==> src/rtl/alu_defs.sv <==
// Shared ALU/CCR definitions: opcode constants, CCR bit positions and the
// opcode-class predicates the condition code register uses.
package alu_defs;

  localparam int OPC_W = 32;

  localparam logic [OPC_W-1:0] OP_NOP = 32'd0;
  localparam logic [OPC_W-1:0] OP_ADD = 32'd1;
  localparam logic [OPC_W-1:0] OP_SUB = 32'd2;
  localparam logic [OPC_W-1:0] OP_JMP = 32'd16;
  localparam logic [OPC_W-1:0] OP_JSR = 32'd17;
  localparam logic [OPC_W-1:0] OP_RTS = 32'd18;
  localparam logic [OPC_W-1:0] OP_BEQ = 32'd39;
  localparam logic [OPC_W-1:0] OP_BNE = 32'd40;
  localparam logic [OPC_W-1:0] OP_BLT = 32'd41;
  localparam logic [OPC_W-1:0] OP_BRA = 32'd64;
  localparam logic [OPC_W-1:0] OP_BSR = 32'd65;

  localparam int CCR_C    = 0;
  localparam int CCR_N    = 1;
  localparam int CCR_V    = 2;
  localparam int CCR_Z    = 3;
  localparam int CCR_INR  = 4;
  localparam int CCR_IFNR = 5;
  localparam int CCR_NOP  = 6;
  localparam int CCR_SAVE_W = 6;

  function automatic logic is_c_op(input logic [OPC_W-1:0] op);
    case (op)
      32'd1, 32'd14, 32'd34, 32'd44, 32'd45,
      32'd9, 32'd10, 32'd11, 32'd12: is_c_op = 1'b1;
      default:                       is_c_op = 1'b0;
    endcase
  endfunction

  function automatic logic is_v_op(input logic [OPC_W-1:0] op);
    case (op)
      32'd1, 32'd14, 32'd34, 32'd44, 32'd45,
      32'd2, 32'd35, 32'd39, 32'd40, 32'd41: is_v_op = 1'b1;
      default:                               is_v_op = 1'b0;
    endcase
  endfunction

  // Control-flow ops leave the arithmetic flags alone.
  function automatic logic is_flag_hold_op(input logic [OPC_W-1:0] op);
    case (op)
      OP_NOP, OP_JMP, OP_JSR, OP_RTS, OP_BRA, OP_BSR: is_flag_hold_op = 1'b1;
      default:                                        is_flag_hold_op = 1'b0;
    endcase
  endfunction

  function automatic logic is_branch_op(input logic [OPC_W-1:0] op);
    case (op)
      OP_BEQ, OP_BNE, OP_BLT, OP_BRA, OP_BSR, OP_JSR, OP_RTS: is_branch_op = 1'b1;
      default:                                                is_branch_op = 1'b0;
    endcase
  endfunction

endpackage

==> src/rtl/ccr_stack.sv <==
// LIFO of saved CCR flag fields; the pointer saturates at 0 and DEPTH and
// any push on full or pop on empty sets a sticky error.
module ccr_stack #(
  parameter int DEPTH = 4,
  parameter int W     = 6
) (
  input  logic         Clock,
  input  logic         Reset_n,
  input  logic         push,
  input  logic         pop,
  input  logic [W-1:0] push_data,
  output logic [W-1:0] pop_data,
  output logic         full,
  output logic         empty,
  output logic         error
);

  localparam int IDX_W = $clog2(DEPTH);
  localparam int PTR_W = IDX_W + 1;

  logic [PTR_W-1:0] ptr_r;
  logic [IDX_W-1:0] top_idx_s;
  logic             error_r;
  logic [W-1:0]     mem_r [DEPTH];

  assign top_idx_s = IDX_W'(ptr_r - PTR_W'(1));
  assign pop_data  = mem_r[top_idx_s];
  assign full      = (ptr_r == PTR_W'(DEPTH));
  assign empty     = (ptr_r == {PTR_W{1'b0}});
  assign error     = error_r;

  // Pointer and sticky error tracking.
  always_ff @(posedge Clock or negedge Reset_n) begin
    if (!Reset_n) begin
      ptr_r   <= {PTR_W{1'b0}};
      error_r <= 1'b0;
    end else if (push) begin
      if (full) begin
        error_r <= 1'b1;
      end else begin
        ptr_r <= ptr_r + PTR_W'(1);
      end
    end else if (pop) begin
      if (empty) begin
        error_r <= 1'b1;
      end else begin
        ptr_r <= ptr_r - PTR_W'(1);
      end
    end
  end

  // Entry storage; contents are don't-care after reset.
  always_ff @(posedge Clock) begin
    if (push && !full) begin
      mem_r[ptr_r[IDX_W-1:0]] <= push_data;
    end
  end

endmodule

==> src/rtl/condition_code_register.sv <==
// Condition code register: latches ALU flags, resolves branch conditions
// and saves/restores the flag field across subroutine calls.
module condition_code_register
  import alu_defs::*;
#(
  parameter int STACK_DEPTH = 4,
  parameter int OP_W        = 32
) (
  input  logic            Clock,
  input  logic            Reset_n,
  input  logic [OP_W-1:0] ALU_Op,
  input  logic            CCR_Enable,
  input  logic            NOP_FLAG,
  input  logic            INR_FLAG,
  input  logic            IFNR_FLAG,
  input  logic            NEGATIVE_FLAG,
  input  logic            ZERO_FLAG,
  input  logic            OVERFLOW_FLAG,
  input  logic            CARRY_FLAG,
  output logic [31:0]     CCR_Out,
  output logic            Branch_Valid,
  output logic            Branch_Taken,
  output logic            Stack_Full,
  output logic            Stack_Empty,
  output logic            Stack_Error
);

  logic [OPC_W-1:0]      op_s;
  logic                  exec_s;
  logic                  push_s;
  logic                  pop_s;
  logic                  full_s;
  logic                  empty_s;
  logic                  error_s;
  logic [CCR_SAVE_W-1:0] pop_data_s;
  logic [CCR_SAVE_W-1:0] flags_next_s;
  logic                  taken_next_s;
  logic [CCR_NOP:0]      ccr_r;
  logic                  branch_valid_r;
  logic                  branch_taken_r;

  assign op_s   = OPC_W'(ALU_Op);
  assign exec_s = CCR_Enable & ~NOP_FLAG;
  assign push_s = exec_s & ((op_s == OP_JSR) | (op_s == OP_BSR));
  assign pop_s  = exec_s & (op_s == OP_RTS);

  ccr_stack #(
    .DEPTH (STACK_DEPTH),
    .W     (CCR_SAVE_W)
  ) u_stack (
    .Clock     (Clock),
    .Reset_n   (Reset_n),
    .push      (push_s),
    .pop       (pop_s),
    .push_data (ccr_r[CCR_SAVE_W-1:0]),
    .pop_data  (pop_data_s),
    .full      (full_s),
    .empty     (empty_s),
    .error     (error_s)
  );

  // Next value of the flag field C/N/V/Z/INR/IFNR.
  always_comb begin
    flags_next_s = ccr_r[CCR_SAVE_W-1:0];
    if (NOP_FLAG) begin
      flags_next_s = ccr_r[CCR_SAVE_W-1:0];
    end else if (op_s == OP_RTS) begin
      if (!empty_s) begin
        flags_next_s = pop_data_s;
      end else begin
        flags_next_s = ccr_r[CCR_SAVE_W-1:0];
      end
    end else if (is_flag_hold_op(op_s)) begin
      flags_next_s = ccr_r[CCR_SAVE_W-1:0];
    end else begin
      flags_next_s[CCR_INR]  = INR_FLAG;
      flags_next_s[CCR_IFNR] = IFNR_FLAG;
      flags_next_s[CCR_Z]    = ZERO_FLAG;
      flags_next_s[CCR_N]    = NEGATIVE_FLAG;
      if (is_c_op(op_s)) begin
        flags_next_s[CCR_C] = CARRY_FLAG;
      end else begin
        flags_next_s[CCR_C] = ccr_r[CCR_C];
      end
      if (is_v_op(op_s)) begin
        flags_next_s[CCR_V] = OVERFLOW_FLAG;
      end else begin
        flags_next_s[CCR_V] = ccr_r[CCR_V];
      end
    end
  end

  // Branch conditions look at the live ALU flags, not the stored CCR.
  always_comb begin
    taken_next_s = 1'b0;
    case (op_s)
      OP_BEQ:                         taken_next_s = ZERO_FLAG;
      OP_BNE:                         taken_next_s = ~ZERO_FLAG;
      OP_BLT:                         taken_next_s = NEGATIVE_FLAG ^ OVERFLOW_FLAG;
      OP_BRA, OP_BSR, OP_JSR, OP_RTS: taken_next_s = 1'b1;
      default:                        taken_next_s = 1'b0;
    endcase
  end

  // CCR and branch result registers.
  always_ff @(posedge Clock or negedge Reset_n) begin
    if (!Reset_n) begin
      ccr_r          <= 7'd0;
      branch_valid_r <= 1'b0;
      branch_taken_r <= 1'b0;
    end else if (CCR_Enable) begin
      ccr_r <= {NOP_FLAG, flags_next_s};
      if (!NOP_FLAG && is_branch_op(op_s)) begin
        branch_valid_r <= 1'b1;
        branch_taken_r <= taken_next_s;
      end else begin
        branch_valid_r <= 1'b0;
      end
    end else begin
      branch_valid_r <= 1'b0;
    end
  end

  assign CCR_Out      = {25'd0, ccr_r};
  assign Branch_Valid = branch_valid_r;
  assign Branch_Taken = branch_taken_r;
  assign Stack_Full   = full_s;
  assign Stack_Empty  = empty_s;
  assign Stack_Error  = error_s;

endmodule

==> config.mk <==
export PLATFORM = asap7
export DESIGN_NAME = condition_code_register
export DESIGN_NICKNAME = d
export VERILOG_FILES = /design/src/rtl/alu_defs.sv /design/src/rtl/ccr_stack.sv /design/src/rtl/condition_code_register.sv
export SDC_FILE = /design/constraint.sdc
export NUM_CORES = 1
export LEC_CHECK = 0
export BUFFER_PORTS_ARGS = -buffer_cell BUFx2_ASAP7_75t_R
export CAP_MARGIN = 20
export CORE_MARGIN = 3
export CORE_UTILIZATION = 29
export CORNER = TC
export CTS_CLUSTER_SIZE = 40
export DETAILED_ROUTE_END_ITERATION = 6
export PLACE_DENSITY_LB_ADDON = 0.25
export SLEW_MARGIN = 20
export SYNTH_ARGS = -nofsm -noshare
export SYNTH_HDL_FRONTEND = slang
export SYNTH_SLANG_ARGS = --single-unit
==> constraint.sdc <==
# times in ps, capacitances in fF
create_clock -name Clock -period 700 [get_ports Clock]
set_input_delay 70 -clock Clock [delete_from_list [all_inputs] [get_ports Clock]]
set_output_delay 70 -clock Clock [all_outputs]
set_load 2 [all_outputs]
==> metrics.csv, run 1 <==
stage;metric;value;unit
status;status;finished clean;
power;Clock power frac;41.2;%
yosys;most area-consuming cells after synthesis;DFFHQNx1 (19%), DFFASRHQNx1 (14%), NAND2x1 (10%);
detailed_routing;vias per cell;6.38;
timing;RSZ-0062 raised after global routing;no;
power;Sequential Power Share;44.7;%
detailed_routing;Wirelength per Cell;2.15;um
clocking;# resized after CTS;0;
detailed_routing;initial drt markers;91;
detailed_routing;DRC viols;0;
timing;clock skew;3.54;ps
setup_path;crit-path cells;INVx1 -> OR5x1 -> NAND2x1 -> OA21x2;
clocking;cts hold-fix bufs;0;
global_route;first-pass GRT wire length;1.44;mm
timing;Fmax;2960;MHz
global_route;Overflow after GRT;0;
floorplanning;Core Region;120;um^2
yosys;Post-synth ARST share;35.1;%
setup_path;Crit. End Element;flip-flop;
layout;Layout area overhead;16.6;%
placed_design;Final Wtd Congestion;0.521;
yosys;ys flop type;DFFHQNx1;
placed_design;Cell Area, Placed;40.7;um^2
setup_path;startpoint types;flip-flop;
clocking;clock root cell;BUFx4;
layout;fin nets;403;
setup_path;critical-path maximum fanout;15;
yosys;synthesized area per cell;0.119;um^2
detailed_routing;final WL;949;um
power;switching share of power;26.7;%
clocking;clk slew on worst S/H paths;23;ps
timing;Tmin final;338;ps
layout;# diodes;0;
timing;actual slew at the worst max-slew pin;122;ps
power;sw power;0.0000341;W
setup_path;Req. time, crit path;745;ps
global_route;largest net degree at the start of global routing;37;
power;combinational share of power;14.1;%
global_route;vias in the first global route;2624;
yosys;Mapped Area;35.9;um^2
yosys;cell taking the most area after synthesis;DFFHQNx1;
power;total chip power;0.000128;W
timing;setup violation total in the final timing report;0;
global_route;GRT M3 Usage;6.58;%
floorplanning;# rows;40;
setup_path;crit path kind;reg2reg;
global_route;M2 Usage GRT;7.73;%
floorplanning;width of the die;17.1;um
clocking;clk sinks;37;
yosys;Synth warnings;1;
layout;Final Instance Area;41.9;um^2
floorplanning;Ports;79;
floorplanning;Die Ht;17.1;um
yosys;sequential share of the synthesized area;33.2;%
clocking;CTS tree;built;
power;cell area power density;3050;nW/um^2
hold_path;Hold Crit Class;in2async;
setup_path;Critical Path AT;383;ps
yosys;Unique masters post-synth;30;
yosys;Synth top area share;19.5;%
setup_path;worst reg2reg setup slack;362;ps
placed_design;Buffers on Ports;53;
yosys;Synth Instances;303;
timing;Fin Hold WS;13.1;ps
layout;fin util;35.0;%
clocking;H-Tree Level Count;2;
power;worst vdd ir;1.19;mV
timing;Final Slew Violations;0;
clocking;Clock Path Buffers;2;
timing;Final period util;48.3;%
clocking;cts bufs inserted;5;
power;P_leak;36.3;nW
detailed_routing;via count;2822;
placed_design;final HPWL from detailed placement;771;um
setup_path;CP peak stage delay;105;ps
job;Max-cap violations;0;
yosys;Seq cells post-synth;37;
global_route;global-route usage over all layers;3.84;%
clocking;worst skew pair latency;57;ps
layout;commonest cells after routing, fill and taps aside;BUFx2 (53), NAND2x1 (42), OA21x2 (36);
layout;most common cell after layout, fill and taps aside;BUFx2;
timing;Setup TNS Final;0;ps
power;P_int;0.0000938;W
global_route;gr busiest metal;M2;
clocking;setup repair bufs after CTS;0;
setup_path;CP max-delay cell;DFFASRHQNx1;
global_route;grt M4 use;2.25;%
layout;layout cell share with drive strength beyond 1;37.3;%
timing;Final Hold Fails;0;
floorplanning;die area;293;um^2
detailed_routing;first drt pass iteration count;3;
floorplanning;initial core utilization;30.0;%
timing;Slew HR;62.0;%
detailed_routing;post-route ant nets;0;
==> through the flow <==
stage	cells	setup slack (ps)
6_report	442	362
3_3_place_gp	434	316
2_1_floorplan	339	360
4_1_cts	442	366
5_1_grt	442	355
3_5_place_dp	434	313
==> worst max-delay path, delay by kind of cell, from the launching register on <==
kind,cells,cell delay [ps]
flip-flops,1,105
buffers and inverters,1,67
AND/OR/NAND/NOR,2,125
AO/OA/AOI/OAI,1,25
==> registers in the layout, summed over array words and instances (netlist names) <==
name	count
u_stack.error	1
Branch_Taken	1
Branch_Valid	1
u_stack.mem_r	24
u_stack.ptr_r	3
ccr_r	7
==> cells by family after synthesis <==
group / share of synthesized area (%)
DFF: 33.2
buffers and inverters: 12.5
AOI/OAI and AO/OA: 24.8
and+or+nand+nor: 28.0
xor gates and xnor gates: 1.34
other: 0.244
==> layout make-up <==
cell class                      instances  area (um^2)
Timing Repair Buffer                   54         3.95
Inverter                               33         1.44
Fill cell                             617         77.7
Clock inverter                          1       0.0729
Sequential cell                        37         11.9
Clock buffer                            7         1.06
Tap cell                               80         2.33
Multi-Input combinational cell        192         19.4
Tie cell                               38         1.66
==> final timing paths <==
check                                          from             endpoint  cells after the start
worst max-delay path               u_stack.ptr_r[0]  u_stack.mem_r[0][4]                      4
worst min-delay path                        Reset_n         Branch_Taken                      1
worst max register to register     u_stack.ptr_r[0]  u_stack.mem_r[0][4]                      4
worst min register to register  u_stack.mem_r[2][3]  u_stack.mem_r[2][3]                      2
max in group asynchronous                   Reset_n             ccr_r[5]                      1
min in group Clock                       CCR_Enable             ccr_r[6]                      2
==> metal layers <==
metal,up-vias,routed length [um],share of wire (%)
M7,-,0,0
M6,6,0,0
M5,8,102,11
M4,75,114,12
M3,181,395,42
M2,1452,337,36
M1,1100,-,-
==> cells in the mapped netlist (2+ instances only) <==
cell type and instances:
AND2x2 2, AND3x1 7, AND4x1 4, AO21x1 12, AOI21x1 3, BUFx2 34, BUFx3 3, BUFx6f 2
DFFASRHQNx1 13, DFFHQNx1 24, INVx1 33, NAND2x1 42, NOR2x1 10, OA211x2 20, OA21x2 36, OAI21x1 5
OR2x2 10, OR3x1 7, OR4x1 18, OR5x1 6, XNOR2x2 3
==> power by group through the flow <==
stage	sequential, W	combinational (W)	clock (W)
final	0.0000572	0.0000180	0.0000527
after detailed placement	0.0000594	0.0000181	0
after CTS	0.0000572	0.0000182	0.0000534
after global routing	0.0000573	0.0000195	0.0000555
after global placement	0.0000594	0.0000181	0
after floorplan	0.0000591	0.0000132	0
Note: power is estimated with default switching activity, not from simulation.
==> inputs of run 2 (changes only) <==
--- a/config.mk
+++ b/config.mk
@@ -5,6 +5,7 @@
 export SDC_FILE = /design/constraint.sdc
 export NUM_CORES = 1
 export LEC_CHECK = 0
+export ABC_AREA = 1
 export BUFFER_PORTS_ARGS = -buffer_cell BUFx2_ASAP7_75t_R
 export CAP_MARGIN = 20
 export CORE_MARGIN = 3
==> constraint.sdc (replaced) <==
# times in ps, capacitances in fF
create_clock -name Clock -period 270 [get_ports Clock]
set_input_delay 27 -clock Clock [delete_from_list [all_inputs] [get_ports Clock]]
set_output_delay 27 -clock Clock [all_outputs]
set_load 2 [all_outputs]
==> metrics.csv, run 2 <==
stage;metric;value;unit;change
yosys;Synth Instances;339;;+12%
timing;Slew HR;79.3;%;+17 points
timing;Fin Hold WS;1.03;ps;-12.0 ps
detailed_routing;M2 wire length;298;um;-12%
detailed_routing;M4 Routed Length;158;um;+39%
floorplanning;Core Region;132;um^2;+10%
timing;RSZ-0062 raised after global routing;no;;
clocking;cts bufs inserted;5;;unchanged
setup_path;CP max-delay cell;DFFASRHQNx1;;
hold_path;Hold Crit Class;in2async;;
layout;# diodes;0;;unchanged
timing;Final period util;95.2;%;
power;Sequential Power Share;46.7;%;+2.0 points
setup_path;Critical Path AT;230;ps;-153 ps
setup_path;CP peak stage delay;67;ps;-39 ps
setup_path;Req. time, crit path;243;ps;-502 ps
floorplanning;Die Ht;17.7;um;+3.1%
power;total chip power;0.000319;W;+150%
setup_path;worst reg2reg setup slack;17;ps;-345 ps
detailed_routing;post-route ant nets;0;;unchanged
clocking;CTS tree;built;;
detailed_routing;via count;2789;;-1.2%
detailed_routing;M3 wire length;404;um;+2.3%
yosys;ys flop type;DFFHQNx1;;
global_route;Overflow after GRT;0;;unchanged
layout;commonest cells after routing, fill and taps aside;NOR2x1 (57), BUFx2 (56), INVx1 (50);;
yosys;Seq cells post-synth;37;;unchanged
clocking;clk slew on worst S/H paths;25;ps;+2 ps
layout;fin nets;480;;+19%
global_route;largest net degree at the start of global routing;14;;-62%
layout;multi-input logic area;22.6;um^2;+16%
detailed_routing;first drt pass iteration count;2;;-1
yosys;synthesized area per cell;0.116;um^2;-1.8%
setup_path;r2r endpoint;ccr_r[3];;
power;combinational share of power;16.5;%;+2.4 points
detailed_routing;Wirelength per Cell;1.76;um;-18%
placed_design;Buffers on Ports;53;;unchanged
yosys;Post-synth ARST share;35.1;%;unchanged
power;switching share of power;29.7;%;+3.1 points
detailed_routing;initial drt markers;48;;-47%
job;Max-cap violations;0;;unchanged
setup_path;Crit. End Element;primary output;;
layout;Final Instance Area;49.0;um^2;+17%
clocking;clock root cell;BUFx4;;
yosys;most numerous cell in the Yosys netlist;NOR2x1;;
timing;Tmin final;257;ps;
timing;Final Slew Violations;0;;unchanged
yosys;Mapped Area;39.5;um^2;+9.9%
placed_design;Cell Area, Placed;47.8;um^2;+17%
setup_path;crit path kind;reg2out;;
setup_path;crit-path cells;BUFx6f -> AND3x2 -> BUFx3 -> BUFx2;;
status;status;finished clean;;
clocking;clk sinks;37;;unchanged
detailed_routing;DRC viols;0;;unchanged
setup_path;startpoint types;flip-flop;;
placed_design;Final Wtd Congestion;0.513;;-1.6%
global_route;first-pass GRT wire length;1.40;mm;-2.7%
layout;most common cell after layout, fill and taps aside;NOR2x1;;
yosys;Synth warnings;1;;unchanged
clocking;H-Tree Level Count;2;;unchanged
yosys;most area-consuming cells after synthesis;DFFHQNx1 (18%), NOR2x1 (13%), DFFASRHQNx1 (12%);;
layout;max reg flops;24;;unchanged
placed_design;final HPWL from detailed placement;808;um;+4.8%
yosys;Unique masters post-synth;34;;+13%
timing;actual slew at the worst max-slew pin;66.4;ps;-55.2 ps
floorplanning;Ports;79;;unchanged
layout;FF+latch area;11.9;um^2;unchanged
layout;Layout area overhead;24.2;%;
timing;setup violation total in the final timing report;0;;unchanged
floorplanning;initial core utilization;30.0;%;-0.059 points
power;Clock power frac;36.8;%;-4.4 points
floorplanning;width of the die;17.7;um;+3.1%
setup_path;r2r startpoint;u_stack.ptr_r[0];;
floorplanning;die area;312;um^2;+6.4%
timing;Fmax;3890;MHz;
setup_path;critical-path maximum fanout;6;;-9
power;P_leak;43.8;nW;+21%
layout;number of fill cells;666;;+7.9%
setup_path;Register-to-Register Path Depth;8;;+4
power;P_int;0.000224;W;+140%
power;worst vdd ir;1.87;mV;+57%
timing;Final Hold Fails;0;;unchanged
timing;clock skew;3.71;ps;+0.171 ps
detailed_routing;vias per cell;5.33;;-16%
yosys;cell taking the most area after synthesis;DFFHQNx1;;
power;cell area power density;6500;nW/um^2;+110%
yosys;synth cell count leaders;NOR2x1 (59), INVx1 (50), NAND2x1 (37);;
clocking;worst skew pair latency;57;ps;about the same
detailed_routing;final WL;920;um;-3.1%
yosys;Synth top area share;17.7;%;-1.8 points
floorplanning;# rows;42;;+5.0%
layout;layout cell share with drive strength beyond 1;33.5;%;-3.8 points
clocking;Clock Path Buffers;2;;unchanged
global_route;global-route usage over all layers;3.62;%;-0.22 points
power;sw power;0.0000948;W;+180%
yosys;sequential share of the synthesized area;30.2;%;-3.0 points
global_route;vias in the first global route;2780;;+5.9%
run 2: cell count changes in the layout (fill, tap and decap cells not counted), moves of 9 or more:
| cell | change |
|---|---|
| OA211x2 | -19 |
| AO21x2 | +9 |
| NOR2x1 | +47 |
| NAND2x2 | +10 |
| OA21x2 | -24 |
| OR2x2 | -9 |
| OAI21x1 | +18 |
| INVx1 | +17 |
| OR4x1 | -18 |
| BUFx3 | +26 |
run 2: how the worst max path moves through the flow:
stage,start,cells after the start,to
after floorplan,u_stack.ptr_r[0],9,ccr_r[3]
after global placement,ALU_Op[26],11,u_stack.ptr_r[0]
after detailed placement,ALU_Op[26],12,u_stack.ptr_r[2]
after CTS,u_stack.ptr_r[0],4,Stack_Empty
after global routing,u_stack.ptr_r[0],4,Stack_Empty
final,u_stack.ptr_r[0],4,Stack_Empty
run 2: timing repair:
item                       CTS  global route
gates resized for setup      0             1
setup buffers                0             1
hold endpoints to repair    14             0
hold buffers                 3             0
setup endpoints to repair    0             1
run 2: critical path: cells and delay by family (launching register included):
kind	cells	cell delay [ps]
buffers and inverters	3	71
flip-flops	1	67
AND/OR/NAND/NOR	1	35
run 2: kinds of logic after synthesis:
family	Yosys count	share of synthesized area, %
xor+xnor	3	1.22
flops	37	30.2
buf+inv	84	12.7
other cells	2	0.222
compound gates	82	22.9
simple gates	131	32.7
run 2: metrics by stage:
step	util, %	cells	setup WS, ps	setup TNS [ps]
final	37.2	523	12.9	0
after global routing	37.2	523	3.85	0
after CTS	37.2	522	0.445	0
after detailed placement	36.3	511	-1.49	-2.50
after global placement	36.3	511	0.557	0
after floorplan	-	375	0.544	0
run 2: area by class of cell:
cell class	instances	area share, %
repair buffers	88	14.6
flip-flops and latches	37	24.3
tie cells	38	3.39
inverters	52	4.76
clock buffers	7	1.69
clock inverters	1	0.208
multi-input cells	216	46.0
well taps	84	5.00
run 2: power groups by stage:
| stage | clock network [W] | registers (W) | logic, W |
|---|---|---|---|
| after global placement | 0 | 0.000155 | 0.0000516 |
| after CTS | 0.000120 | 0.000149 | 0.0000526 |
| after detailed placement | 0 | 0.000155 | 0.0000518 |
| final | 0.000117 | 0.000149 | 0.0000525 |
| after global routing | 0.000125 | 0.000149 | 0.0000562 |
| after floorplan | 0 | 0.000154 | 0.0000347 |
run 2: metal layers:
metal / part of all wire, % / global-route usage (%) / vias up
M4: 17 / 3.46 / 42
M6: 0 / 0 / 0
M3: 44 / 6.95 / 121
M7: 0 / 0 / -
M1: - / - / 1197
M5: 6.4 / 1.34 / 0
M2: 32 / 6.12 / 1429
